<file path="config.mk">
export PLATFORM = ihp-sg13g2
export DESIGN_NAME = multicycle_controller_flat
export DESIGN_NICKNAME = d
export VERILOG_FILES = /design/src/rtl/multicycle_controller_if.sv /design/src/rtl/multicycle_controller.sv /design/src/flat_wrapper.sv
export SDC_FILE = /design/constraint.sdc
export NUM_CORES = 1
export LEC_CHECK = 0
export BUFFER_PORTS_ARGS = -buffer_cell sg13g2_buf_2
export CORE_MARGIN = 20
export CORE_UTILIZATION = 30
export DETAILED_ROUTE_END_ITERATION = 12
export SYNTH_ARGS = -nofsm -noshare
export SYNTH_HDL_FRONTEND = slang
export SYNTH_SLANG_ARGS = --single-unit
</file>
<file path="constraint.sdc">
create_clock -name clk -period 1.23 [get_ports clk]
set_input_delay 0.0615 -clock clk [delete_from_list [all_inputs] [get_ports clk]]
set_output_delay 0.0615 -clock clk [all_outputs]
set_load 0.01 [all_outputs]
</file>
<file path="src/rtl/multicycle_controller_if.sv">
// Instruction-issue handshake between an instruction source (master)
// and the multicycle controller (slave).
interface multicycle_controller_if;
    logic        instr_valid;
    logic [31:0] instr;
    logic        instr_ready;

    modport master (
        output instr_valid,
        output instr,
        input  instr_ready
    );

    modport slave (
        input  instr_valid,
        input  instr,
        output instr_ready
    );
endinterface

</file>
<file path="src/rtl/multicycle_controller.sv">
// Multicycle sequencer: latches one I-type instruction, walks it through
// DECODE/EXEC/MEM/WB and drives datapath selects plus one-cycle write strobes.
module multicycle_controller #(
    parameter int PC_W  = 8,
    parameter int CNT_W = 16
) (
    input  logic                 clk,
    input  logic                 rst,
    multicycle_controller_if.slave bus,
    output logic                 RegDst,
    output logic                 ALUSrc,
    output logic [2:0]           ALUControl,
    output logic                 MemtoReg,
    output logic                 RegWrite,
    output logic                 MemWrite,
    output logic                 busy,
    output logic [PC_W-1:0]      pc,
    output logic [CNT_W-1:0]     retired
);

    typedef enum logic [2:0] {
        S_IDLE   = 3'd0,
        S_DECODE = 3'd1,
        S_EXEC   = 3'd2,
        S_MEM    = 3'd3,
        S_WB     = 3'd4
    } state_t;

    localparam logic [PC_W-1:0]  PC_ONE  = 1;
    localparam logic [CNT_W-1:0] CNT_ONE = 1;
    localparam logic [CNT_W-1:0] CNT_MAX = '1;

    state_t            state_reg;
    logic [31:0]       ir_reg;
    logic [5:0]        sel_reg;
    logic              instr_ready_reg;
    logic              reg_write_reg;
    logic              mem_write_reg;
    logic [PC_W-1:0]   pc_reg;
    logic [CNT_W-1:0]  retired_reg;
    logic [CNT_W-1:0]  retired_next;

    // Saturating increment used on every return to IDLE.
    assign retired_next = (retired_reg == CNT_MAX) ? retired_reg : retired_reg + CNT_ONE;

    always_ff @(posedge clk) begin
        if (rst) begin
            state_reg       <= S_IDLE;
            ir_reg          <= '0;
            sel_reg         <= '0;
            instr_ready_reg <= 1'b1;
            reg_write_reg   <= 1'b0;
            mem_write_reg   <= 1'b0;
            pc_reg          <= '0;
            retired_reg     <= '0;
        end else begin
            case (state_reg)
                S_IDLE: begin
                    reg_write_reg <= 1'b0;
                    mem_write_reg <= 1'b0;
                    if (bus.instr_valid && instr_ready_reg) begin
                        ir_reg          <= bus.instr;
                        sel_reg         <= bus.instr[31:26];
                        pc_reg          <= pc_reg + PC_ONE;
                        instr_ready_reg <= 1'b0;
                        state_reg       <= S_DECODE;
                    end
                end
                S_DECODE: begin
                    if (ir_reg == 32'd0) begin
                        state_reg       <= S_IDLE;
                        instr_ready_reg <= 1'b1;
                        sel_reg         <= '0;
                        retired_reg     <= retired_next;
                    end else begin
                        state_reg <= S_EXEC;
                    end
                end
                S_EXEC: begin
                    state_reg <= S_MEM;
                    // Strobes are registered, so they are set one state early.
                    if (!ir_reg[26]) begin
                        mem_write_reg <= 1'b1;
                    end
                end
                S_MEM: begin
                    mem_write_reg <= 1'b0;
                    if (ir_reg[26]) begin
                        state_reg     <= S_WB;
                        reg_write_reg <= 1'b1;
                    end else begin
                        state_reg       <= S_IDLE;
                        instr_ready_reg <= 1'b1;
                        sel_reg         <= '0;
                        retired_reg     <= retired_next;
                    end
                end
                S_WB: begin
                    reg_write_reg   <= 1'b0;
                    state_reg       <= S_IDLE;
                    instr_ready_reg <= 1'b1;
                    sel_reg         <= '0;
                    retired_reg     <= retired_next;
                end
                default: begin
                    state_reg       <= S_IDLE;
                    instr_ready_reg <= 1'b1;
                    sel_reg         <= '0;
                    reg_write_reg   <= 1'b0;
                    mem_write_reg   <= 1'b0;
                end
            endcase
        end
    end

    assign bus.instr_ready = instr_ready_reg;
    assign busy            = ~instr_ready_reg;
    assign RegDst          = sel_reg[5];
    assign ALUSrc          = sel_reg[4];
    assign MemtoReg        = sel_reg[0];
    assign RegWrite        = reg_write_reg;
    assign MemWrite        = mem_write_reg;
    assign pc              = pc_reg;
    assign retired         = retired_reg;

    generate
        for (genvar gi = 0; gi < 3; gi++) begin : g_alu_ctrl
            assign ALUControl[gi] = sel_reg[gi+1];
        end
    endgenerate

endmodule
</file>
<file path="src/flat_wrapper.sv">
// flat-port wrapper written by rule: the top's interface ports become plain ports
module multicycle_controller_flat 
#(
    parameter int PC_W  = 8,
    parameter int CNT_W = 16
)
  (clk, rst, RegDst, ALUSrc, ALUControl, MemtoReg, RegWrite, MemWrite, busy, pc, retired, bus_instr_valid, bus_instr, bus_instr_ready);
  multicycle_controller_if bus_i ();
  input  logic clk;
  input  logic rst;
  output logic RegDst;
  output logic ALUSrc;
  output logic [2:0] ALUControl;
  output logic MemtoReg;
  output logic RegWrite;
  output logic MemWrite;
  output logic busy;
  output logic [PC_W-1:0] pc;
  output logic [CNT_W-1:0] retired;
  input wire logic [$bits(bus_i.instr_valid)-1:0] bus_instr_valid;
  input wire logic [$bits(bus_i.instr)-1:0] bus_instr;
  output wire logic [$bits(bus_i.instr_ready)-1:0] bus_instr_ready;
  assign bus_i.instr_valid = bus_instr_valid;
  assign bus_i.instr = bus_instr;
  assign bus_instr_ready = bus_i.instr_ready;
  multicycle_controller #(.PC_W(PC_W), .CNT_W(CNT_W)) u_core (.clk(clk), .rst(rst), .bus(bus_i), .RegDst(RegDst), .ALUSrc(ALUSrc), .ALUControl(ALUControl), .MemtoReg(MemtoReg), .RegWrite(RegWrite), .MemWrite(MemWrite), .busy(busy), .pc(pc), .retired(retired));
endmodule
</file>
Word level (Yosys, flattened, before mapping) --
Cells that the tools add are included.
Storage, ports and cells: register bits 68, output and inout port bits 34
Cells by class: $add $sub $neg 2, equal/unequal tests 10, reduce and logical (&&, ||, !) cells 11, bitwise operators 4, muxes and demuxes 19
Operator list (count):
- two-way mux 16 bit | 3
- one-hot mux 16 bit (3 select lines) | 1
- zero test 32 bit | 1
- one-hot mux 6 bit (4 select lines) | 1
- two-way mux 6 bit | 3
- adder 16 x 1 -> 16 bit, second input constant | 1
- equality test 16 bit, second input constant | 1
- one-hot mux 3 bit (4 select lines) | 1
- adder 8 x 1 -> 8 bit, second input constant | 1
- equality test 3 x 2 -> 1 bit, second input constant | 2
- two-way mux 3 bit | 2
- inequality test 2 x 1 -> 1 bit, second input constant | 3
- AND reduction 2 bit | 3
- two-way mux 1 bit | 4
- inequality test 2 bit, second input constant | 2
- NOT 1 bit | 4
- one-hot mux 1 bit (2 select lines) | 2
- one-hot mux 1 bit (4 select lines) | 1
- AND reduction 4 bit | 1
- OR reduction 2 bit | 2
- equality test 3 x 1 -> 1 bit, second input constant | 1
- equality test 3 bit, second input constant | 1
- zero test 3 bit | 1
- AND reduction 3 bit | 1
- 3 further kinds | 3

Depth between registers and ports, before layout --
Gate-level depths: netlist (run 1).
word-level depth 4, mapped depth 9, gate-level depth less buffers 6

Least setup slack after synthesis (run 1) --
Ideal clock, no wire load.
path type register -> register, from register u_core.ir_reg[4], to register u_core.retired_reg[14], in the netlist u_core.retired[14], required time 1.108 ns, slack -0.038 ns, setup time 0.122 ns, stages on the path, launching flop included 7, data arrival time 1.146 ns, cells stage by stage dfrbpq_1 nor4_2 nand4_1 nor3_2 nor2_2 nor3_1 mux2_1
Between the ends: word-level cells in the longest chain between the ends 3
RTL lines:
- from (decl) | line multicycle_controller.sv:34 | logic [31:0] ir_reg;
- from (signal assigned) | line multicycle_controller.sv:62 | ir_reg <= bus.instr;
- zero test 32 bit | line multicycle_controller.sv:70 | if (ir_reg == 32'd0) begin
- inequality test 2 x 1 -> 1 bit (no line)
- AND reduction 3 bit (no line)
- to (signal assigned) | line multicycle_controller.sv:74 | retired_reg <= retired_next;
- to (signal assigned) | line multicycle_controller.sv:95 | retired_reg <= retired_next;
- to (signal assigned) | line multicycle_controller.sv:103 | retired_reg <= retired_next;
- to (decl) | line multicycle_controller.sv:40 | logic [CNT_W-1:0] retired_reg;
No other way between the ends. A chain may end at the register's enable or synchronous reset.

Worst setup path in the final report (run 1) --
from register u_core.ir_reg[1], to register u_core.retired_reg[2], in the netlist u_core.retired[2]
The elaborated chain is that of the path after synthesis.

==> results.toml, run 1 <==
[outcome]
result_of_the_run = "finished, violations left"
violations_in_the_final_reports = "max-fanout violations, negative setup slack"

[sta]
timing.fmax_mhz = 741.3
min_period_ns = 1.349
setup_violations = 16
final.setup.tns_ns = -1.103
timing_max_transition_violations_final = 0
post-route-period-util_pct = 109.7
worstMarginPinSlew_ns = 0.1883
fanout_violations = 1
grt_setup_unrepaired = "yes"
setup_slack_ns = -0.1191
finClkSkew_ns = 0.007578
max-slew-margin-rel_pct = 92.49
timing_hold_violations_final = 0

[place]
place.detailed.hpwl_um = 9841
number_of_buffers_inserted_by_port_buffering = 68
placedInstanceArea_sq_um = 7537
place_congestion = 0.5274

[logic_synthesis]
synth.yosys.seq_area_share_pct = 55.89
ys_ff_latch = 68
syn-instance-count = 351
yosys_warnings = 1
synth_top_flop_cell = "dfrbpq_1"
mappedNetlistArea_sq_um = 5960
avgSynthCellArea_sq_um = 16.98
synth.distinct_cells = 30

[cells_and_area]
layout.nets = 643
utilization_pct = 47.24
antenna_cells_inserted = 0
drive_above_1_share_pct = 21.04
post-route-cell-area_sq_um = 9041
syn_to_final_growth_pct = 51.69
largest_reg_flops = 32

[min_path]
hold_path.class = "input port to flip-flop"

[global_route]
global_route.overflow_total = 0
antenna_found_initial = 0
groute.usage.overall_pct = 5.462
grt_start_max_net_pins = 17
grt_pass1_wl_um = 20220
number_of_global_route_vias_before_repair = 3191

[die]
dieWidth_um = 181.0
dieArea_sq_um = 32740
design.core.area_sq_um = 19140
height_of_the_die_um = 181.0
initial_utilization_pct = 31.14
tap_cells = 0
fp-row-count = 36
floorplan.io_pins = 69

[routing]
antenna_left = 0
detail_route.iter0.violations = 125
detail_route.first_pass.iterations = 4
detail_route.vias_per_cell = 4.887
via_count = 3020
routed_wl_um = 12700
drc = 0
routed_wire_length_per_instance_um = 20.55

[setup_path]
worst-path-max-fanout = 3
cp_data_arrival_time_ns = 1.52
endpoint_kind = "flip-flop"
timing.critical_path.from_type = "flip-flop"
timing.setup.critical_path_class = "flip-flop to flip-flop"
critPathRequiredTime_ns = 1.41

[power_and_ir_drop]
power_per_standard_cell_area_nw_per_um2 = 733.8
irDropWorstVdd_uv = 21860
design_power_total_mw = 6.635
cellLeakagePower_nw = 691.6

[clock_tree]
cts_tree = "built"
ctsLongestPathBuffers = 2
htree_num_levels = 4
root_buffer_cell = "buf_8"
insertion_delay_ns = 0.30
worst_setup_hold_path_clk_slew_ns = 0.03
clock_sinks = 68
tritoncts.num_buffers = 17

[job]
max_cap_violations = 0
report_power, final:
part / internal, mW / total, mW / switching (mW)
logic: 0.305 / 0.626 / 0.320
registers: 3.18 / 3.24 / 0.0584
clock network: 1.97 / 2.77 / 0.793
total: 5.46 / 6.63 / 1.17
critical path: stages (launching register included):
cell and delay, ns:
dfrbpq_1 0.18, nor4_2 0.18, nand4_1 0.13, buf_2 0.11, nor3_2 0.13, buf_2 0.12, o21ai_1 0.09, nor3_2 0.10
mux2_1 0.18
kinds of logic after synthesis:
family	after synthesis	synth area share (%)
multiplexers	3	0.9132
other	1	0.1218
flip-flops	68	55.89
AND/OR/NAND/NOR	164	24.87
AO/OA/AOI/OAI	68	10.38
buffers and inverters	32	4.170
XOR/XNOR	15	3.653
layer usage:
metal | global-route usage [%] | vias up | wire (um)
Metal5 | 0 | - | 0
Metal3 | 8.100 | 16 | 5132
Metal1 | - | 1693 | -
Metal4 | 0 | 0 | 53
Metal2 | 14.49 | 1311 | 7514
Yosys cell counts, types with 4 or more instances:
cell	instances	share of area (%)
nand2b_1	5	0.76
or3_1	5	1.1
xor2_1	8	1.9
nand3_1	6	0.91
buf_4	4	0.97
o21ai_1	16	2.4
buf_1	14	1.7
nand4_1	7	1.3
dfrbpq_1	68	56
xnor2_1	7	1.7
nor3_1	8	1.2
inv_1	12	1.1
a21oi_1	51	7.8
or2_1	5	0.76
nand2_1	79	9.6
nor2_1	27	3.3
nor4_2	9	3.3
metrics by stage:
step	setup slack [ns]	hold WS, ns	std cells
floorplan	-0.03178	0.1673	418
global placement	-0.1057	0.2337	549
detailed placement	-0.1336	0.2350	549
CTS	-0.1266	0.05233	614
global route	-0.2210	0.07755	618
finish	-0.1191	0.06585	618
cell type report:
type	instances	area [sq um]
fillers	1119	10100
flip-flops and latches	68	3339
multi-input cells	250	2444
repair buffers	191	1885
clock buffers	17	749.3
tie cells	68	493.5
clock inverters	12	65.32
inverters	12	65.32
final timing paths:
path	end	from	cells past startpoint	slack (ns)
worst min register to register	u_core.sel_reg[5]$_SDFFE_PP0P_	u_core.sel_reg[5]$_SDFFE_PP0P_	2	0.30
worst max register to register	u_core.retired[2]$_SDFFE_PP0P_	u_core.ir_reg[1]$_SDFFE_PP0P_	8	-0.12
worst min-delay path	u_core.pc[6]$_SDFFE_PP0P_	rst	3	0.07
worst max-delay path	u_core.retired[2]$_SDFFE_PP0P_	u_core.ir_reg[1]$_SDFFE_PP0P_	8	-0.12
layout by cell type, fill, tap and decap left out, types with 8 or more instances in the layout:
master / netlist / routed
nand2_1: 79 / 79
buf_2: 1 / 79
buf_1: 14 / 75
tiehi: 1 / 68
dfrbpq_1: 68 / 64
a21oi_1: 51 / 44
dlygate4sd3_1: 0 / 33
inv_1: 12 / 24
nor2_1: 27 / 24
o21ai_1: 16 / 16
buf_16: 0 / 16
nor4_2: 9 / 9
xor2_1: 8 / 8
timing repair:
item	4_1_cts	5_1_grt
endpoints found under the setup margin	24	29
hold buffers	33	0
resized for setup	12	8
pin swaps	13	13
hold endpoints to repair	39	0
setup buffers	3	4
Power figures use the tool's default switching activity.
==> run 2, diff against run 1 <==
--- a/config.mk
+++ b/config.mk
@@ -7,7 +7,7 @@
 export LEC_CHECK = 0
 export BUFFER_PORTS_ARGS = -buffer_cell sg13g2_buf_2
 export CORE_MARGIN = 20
-export CORE_UTILIZATION = 30
+export CORE_UTILIZATION = 36
 export DETAILED_ROUTE_END_ITERATION = 12
 export SYNTH_ARGS = -nofsm -noshare
 export SYNTH_HDL_FRONTEND = slang
==> constraint.sdc (replaced) <==
create_clock -name clk -period 1.5 [get_ports clk]
set_input_delay 0.075 -clock clk [delete_from_list [all_inputs] [get_ports clk]]
set_output_delay 0.075 -clock clk [all_outputs]
set_load 0.01 [all_outputs]
==> results.toml, run 2 (synthesis results as in run 1) <==
[die]
tap_cells = 0
dieArea_sq_um = 28450
floorplan.io_pins = 69
dieWidth_um = 168.7
initial_utilization_pct = 37.28
fp-row-count = 33
design.core.area_sq_um = 15990
height_of_the_die_um = 168.7

[sta]
max-slew-margin-rel_pct = 88.43
fanout_violations = 1
worstMarginPinSlew_ns = 0.2902
timing.fmax_mhz = 713.7
min_period_ns = 1.401
final.setup.tns_ns = 0
timing_max_transition_violations_final = 0
setup_violations = 0
setup_slack_ns = 0.09890
grt_setup_unrepaired = "no"
timing_hold_violations_final = 0
finClkSkew_ns = 0.004947
post-route-period-util_pct = 93.41

[power_and_ir_drop]
cellLeakagePower_nw = 528.1
design_power_total_mw = 4.460
power_switching_share_pct = 18.11
irDropWorstVdd_uv = 6481
power_per_standard_cell_area_nw_per_um2 = 545.8
netSwitchingPower_uw = 807.5
p_clk_share_pct = 30.0
seqPwrFrac_pct = 59.6
comb_power_share_pct = 10.3
p_int_mw = 3.652

[min_path]
hold_path.class = "input port to flip-flop"

[routing]
drt-metal2-wl_um = 6662
detail_route.vias_per_cell = 4.998
wl_metal4_um = 102
metal3RoutedLength_um = 4574
routed_wire_length_per_instance_um = 20.04
via_count = 2829
drc = 0
detail_route.iter0.violations = 78
detail_route.first_pass.iterations = 4
antenna_left = 0
routed_wl_um = 11340

[clock_tree]
post_cts_resized = 0
worst_setup_hold_path_clk_slew_ns = 0.03
tritoncts.num_buffers = 17
clock_sinks = 68
insertion_delay_ns = 0.33
root_buffer_cell = "buf_4"
ctsLongestPathBuffers = 2
cts_tree = "built"
htree_num_levels = 4

[cells_and_area]
syn_to_final_growth_pct = 37.11
antenna_cells_inserted = 0
layout.nets = 591
drive_above_1_share_pct = 18.37
most_common_cell_after_layout_fill_and_taps_aside = "nand2_1"
utilization_pct = 51.12
largest_reg_flops = 32
most-common-layout-cells = "nand2_1, buf_2, dfrbpq_1, tiehi, a21oi_1"

[place]
place.detailed.hpwl_um = 8661
place_ws_ns = 0.07818
place_congestion = 0.5033
number_of_buffers_inserted_by_port_buffering = 68

[global_route]
grt_start_max_net_pins = 17
number_of_global_route_vias_before_repair = 2986
grt_pass1_wl_um = 18450
groute.usage.overall_pct = 5.680
antenna_found_initial = 0
global_route.overflow_total = 0

[setup_path]
critPathRequiredTime_ns = 1.71
timing.setup.critical_path_class = "flip-flop to flip-flop"
cp_data_arrival_time_ns = 1.61
worst-path-max-fanout = 8
timing.critical_path.from_type = "flip-flop"
endpoint_kind = "flip-flop"

[job]
max_cap_violations = 0

[outcome]
violations_in_the_final_reports = "max-fanout violations"
result_of_the_run = "finished, violations left"
run 2: changes by cell type in the layout (fill, tap and decap cells not counted), moves of 4 or more:
cell	before	now
buf_16	16	0
a21oi_2	7	0
a21oi_1	44	51
buf_8	4	16
buf_2	79	74
dfrbpq_2	4	0
buf_1	75	31
dfrbpq_1	64	68
run 2: cell type report:
cell class	instances	area [sq um]
fill	929	7815
inverter	12	65.32
timing repair buffer	139	1452
clock inverter	12	65.32
tie	68	493.5
multi-input combinational	250	2373
sequential	68	3331
clock buffer	17	391.9
run 2: path summary, 6_finish.rpt:
check / cells past startpoint / to / slack [ns] / from
worst max-delay path: 8 / u_core.retired[2]$_SDFFE_PP0P_ / 0.1 / u_core.ir_reg[9]$_SDFFE_PP0P_
worst min-delay path: 3 / u_core.retired[12]$_SDFFE_PP0P_ / 0.29 / rst
worst max register to register: 8 / u_core.retired[2]$_SDFFE_PP0P_ / 0.1 / u_core.ir_reg[9]$_SDFFE_PP0P_
worst min register to register: 2 / u_core.RegWrite$_SDFFE_PP0P_ / 0.30 / u_core.RegWrite$_SDFFE_PP0P_
run 2: power by group through the flow:
stage	registers, mW	logic (mW)	clock network [mW]
global placement	2.68	0.390	0
global route	2.67	0.515	1.46
floorplan	2.68	0.248	0
finish	2.66	0.461	1.34
detailed placement	2.68	0.394	0
CTS	2.66	0.450	1.38
run 2: repair_timing:
action | 4_1_cts | 5_1_grt
hold buffers | 34 | 0
setup buffers | 0 | 3
hold endpoints to repair | 42 | 0
endpoints found under the setup margin | 0 | 7
run 2: worst max-delay path, cell delays in order, from the launching register on:
cell and delay (ns):
dfrbpq_1 0.18, nor4_2 0.16, nand4_1 0.14, buf_2 0.12
nor3_2 0.12, buf_2 0.15, o21ai_1 0.13, nor3_2 0.10
mux2_1 0.17
run 2: per-layer routing:
metal	up-vias	track usage, %	share of wire (%)
Metal5	-	0	0
Metal4	0	0	0.90
Metal2	1215	15.37	59
Metal1	1587	-	-
Metal3	27	8.220	40
run 2: per-stage QoR:
| step | cells | instance area, sq um | hold WS [ns] |
|---|---|---|---|
| after floorplan | 418 | 6447 | 0.1808 |
| after global placement | 500 | 7134 | 0.2526 |
| after detailed placement | 500 | 7134 | 0.2525 |
| after CTS | 563 | 8147 | 0.2791 |
| after global routing | 566 | 8172 | 0.2772 |
| final | 566 | 8172 | 0.2933 |
==> run 3, diff against run 2 <==
--- a/config.mk
+++ b/config.mk
@@ -6,6 +6,7 @@
 export NUM_CORES = 1
 export LEC_CHECK = 0
 export BUFFER_PORTS_ARGS = -buffer_cell sg13g2_buf_2
+export CAP_MARGIN = 10
 export CORE_MARGIN = 20
 export CORE_UTILIZATION = 36
 export DETAILED_ROUTE_END_ITERATION = 12
==> constraint.sdc (replaced) <==
create_clock -name clk -period 1.6 [get_ports clk]
set_input_delay 0.08 -clock clk [delete_from_list [all_inputs] [get_ports clk]]
set_output_delay 0.08 -clock clk [all_outputs]
set_load 0.01 [all_outputs]
==> results.toml, run 3 (synthesis results as in run 1) <==
[clock_tree]
post_cts_resized = 0
cts_tree = "built"
tritoncts.num_buffers = 17
insertion_delay_ns = 0.33
ctsLongestPathBuffers = 2
clock_sinks = 68
htree_num_levels = 4
root_buffer_cell = "buf_4"
worst_setup_hold_path_clk_slew_ns = 0.03

[die]
dieWidth_um = 168.7
height_of_the_die_um = 168.7
fp-row-count = 33
tap_cells = 0
dieArea_sq_um = 28450
design.core.area_sq_um = 15990
floorplan.io_pins = 69
initial_utilization_pct = 37.28

[cells_and_area]
drive_above_1_share_pct = 18.00
layout.nets = 586
syn_to_final_growth_pct = 36.50
most-common-layout-cells = "nand2_1, buf_2, dfrbpq_1, tiehi, a21oi_1"
antenna_cells_inserted = 0
largest_reg_flops = 32
most_common_cell_after_layout_fill_and_taps_aside = "nand2_1"

[sta]
post-route-period-util_pct = 91.98
fanout_violations = 1
worstMarginPinSlew_ns = 0.2903
grt_setup_unrepaired = "no"
setup_slack_ns = 0.1283
setup_violations = 0
timing.fmax_mhz = 679.5
finClkSkew_ns = 0.002968
final.setup.tns_ns = 0
timing_hold_violations_final = 0
max-slew-margin-rel_pct = 88.42
min_period_ns = 1.472
timing_max_transition_violations_final = 0

[power_and_ir_drop]
seqPwrFrac_pct = 59.7
netSwitchingPower_uw = 749.6
power_switching_share_pct = 17.98
comb_power_share_pct = 10.1
irDropWorstVdd_uv = 5498
power_per_standard_cell_area_nw_per_um2 = 512.4
design_power_total_mw = 4.169
p_clk_share_pct = 30.2
cellLeakagePower_nw = 531.5
p_int_mw = 3.418

[setup_path]
endpoint_kind = "flip-flop"
cpPeakStageDelay_ns = 0.26
cp_data_arrival_time_ns = 1.67
timing.critical_path.from_type = "flip-flop"
r2r_setup_slack_ns = 0.13
worst-path-buf-inv = 2
critPathRequiredTime_ns = 1.80
timing.setup.critical_path_class = "flip-flop to flip-flop"
ordered_list_of_cells_on_the_worst_path = "nor4_2 -> nand4_1 -> nor3_2 -> buf_2 -> o21ai_1 -> buf_1 -> or3_1 -> a21oi_1"
cpLargestDelayFamily = "simple AND/OR/NAND/NOR gates"
worst-path-max-fanout = 8
worst_path_max_delay_cell = "nand4_1"

[global_route]
number_of_global_route_vias_before_repair = 2971
antenna_found_initial = 0
groute.usage.overall_pct = 5.604
grt_start_max_net_pins = 17
grt_pass1_wl_um = 18140
global_route.overflow_total = 0

[routing]
top_signal_layer_used = "Metal4"
drc = 0
wl_metal4_um = 211
detail_route.first_pass.iterations = 4
antenna_left = 0
via_count = 2782
metal3RoutedLength_um = 4539
detail_route.iter0.violations = 90
drt-metal2-wl_um = 6522
detail_route.vias_per_cell = 4.959
routed_wl_um = 11270
routed_wire_length_per_instance_um = 20.09

[place]
place_congestion = 0.5001
place.detailed.hpwl_um = 8681
place_ws_ns = 0.09181
number_of_buffers_inserted_by_port_buffering = 68

[outcome]
result_of_the_run = "finished, violations left"
violations_in_the_final_reports = "max-fanout violations"

[min_path]
hold_path.class = "input port to flip-flop"

[job]
max_cap_violations = 0
[run 3: cell types whose count changed in the layout (fill, tap and decap cells not counted), sizes merged]
cell	before	now
buf	122	117
[run 3: timing repair]
item | 4_1_cts | 5_1_grt
hold endpoints to repair | 43 | 0
hold buffers | 34 | 0
setup buffers | 0 | 3
endpoints found under the setup margin | 0 | 7
[run 3: final timing paths]
check	start	endpoint	depth (start not counted)
max	u_core.ir_reg[2]$_SDFFE_PP0P_	u_core.retired[6]$_SDFFE_PP0P_	8
min	rst	u_core.retired[9]$_SDFFE_PP0P_	3
max reg2reg	u_core.ir_reg[2]$_SDFFE_PP0P_	u_core.retired[6]$_SDFFE_PP0P_	8
min reg2reg	u_core.sel_reg[2]$_SDFFE_PP0P_	u_core.sel_reg[2]$_SDFFE_PP0P_	2
[run 3: layout make-up]
cell class / count / area (sq um)
clock buffer: 17 / 391.9
clock inverter: 12 / 65.32
fill: 941 / 7851
inverter: 12 / 65.32
multi-input combinational: 250 / 2373
sequential: 68 / 3331
tie: 68 / 493.5
timing repair buffer: 134 / 1415
[run 3: per-stage QoR]
| step | area [sq um] | hold WS, ns | utilization (%) | std cells |
|---|---|---|---|---|
| finish | 8136 | 0.2866 | 50.89 | 561 |
| detailed placement | 7092 | 0.2573 | 44.37 | 495 |
| global route | 8136 | 0.2883 | 50.89 | 561 |
| CTS | 8105 | 0.2833 | 50.70 | 558 |
| floorplan | 6447 | 0.1858 | - | 418 |
| global placement | 7092 | 0.2526 | 44.37 | 495 |
[run 3: worst min-delay path, cell delays in order]
cell,delay [ns]
dlygate4sd3_1,0.35
buf_2,0.11
a21oi_1,0.04
[run 3: routing by layer]
metal	up-vias	track usage (%)
Metal5	-	0
Metal2	1174	15.18
Metal3	38	8.098
Metal1	1570	-
Metal4	0	0
[run 3: power groups by stage]
stage	Combinational, mW	Sequential [mW]	Clock [mW]
floorplan	0.233	2.51	0
global placement	0.362	2.51	0
detailed placement	0.367	2.52	0
CTS	0.419	2.49	1.29
global route	0.478	2.50	1.36
finish	0.421	2.49	1.26
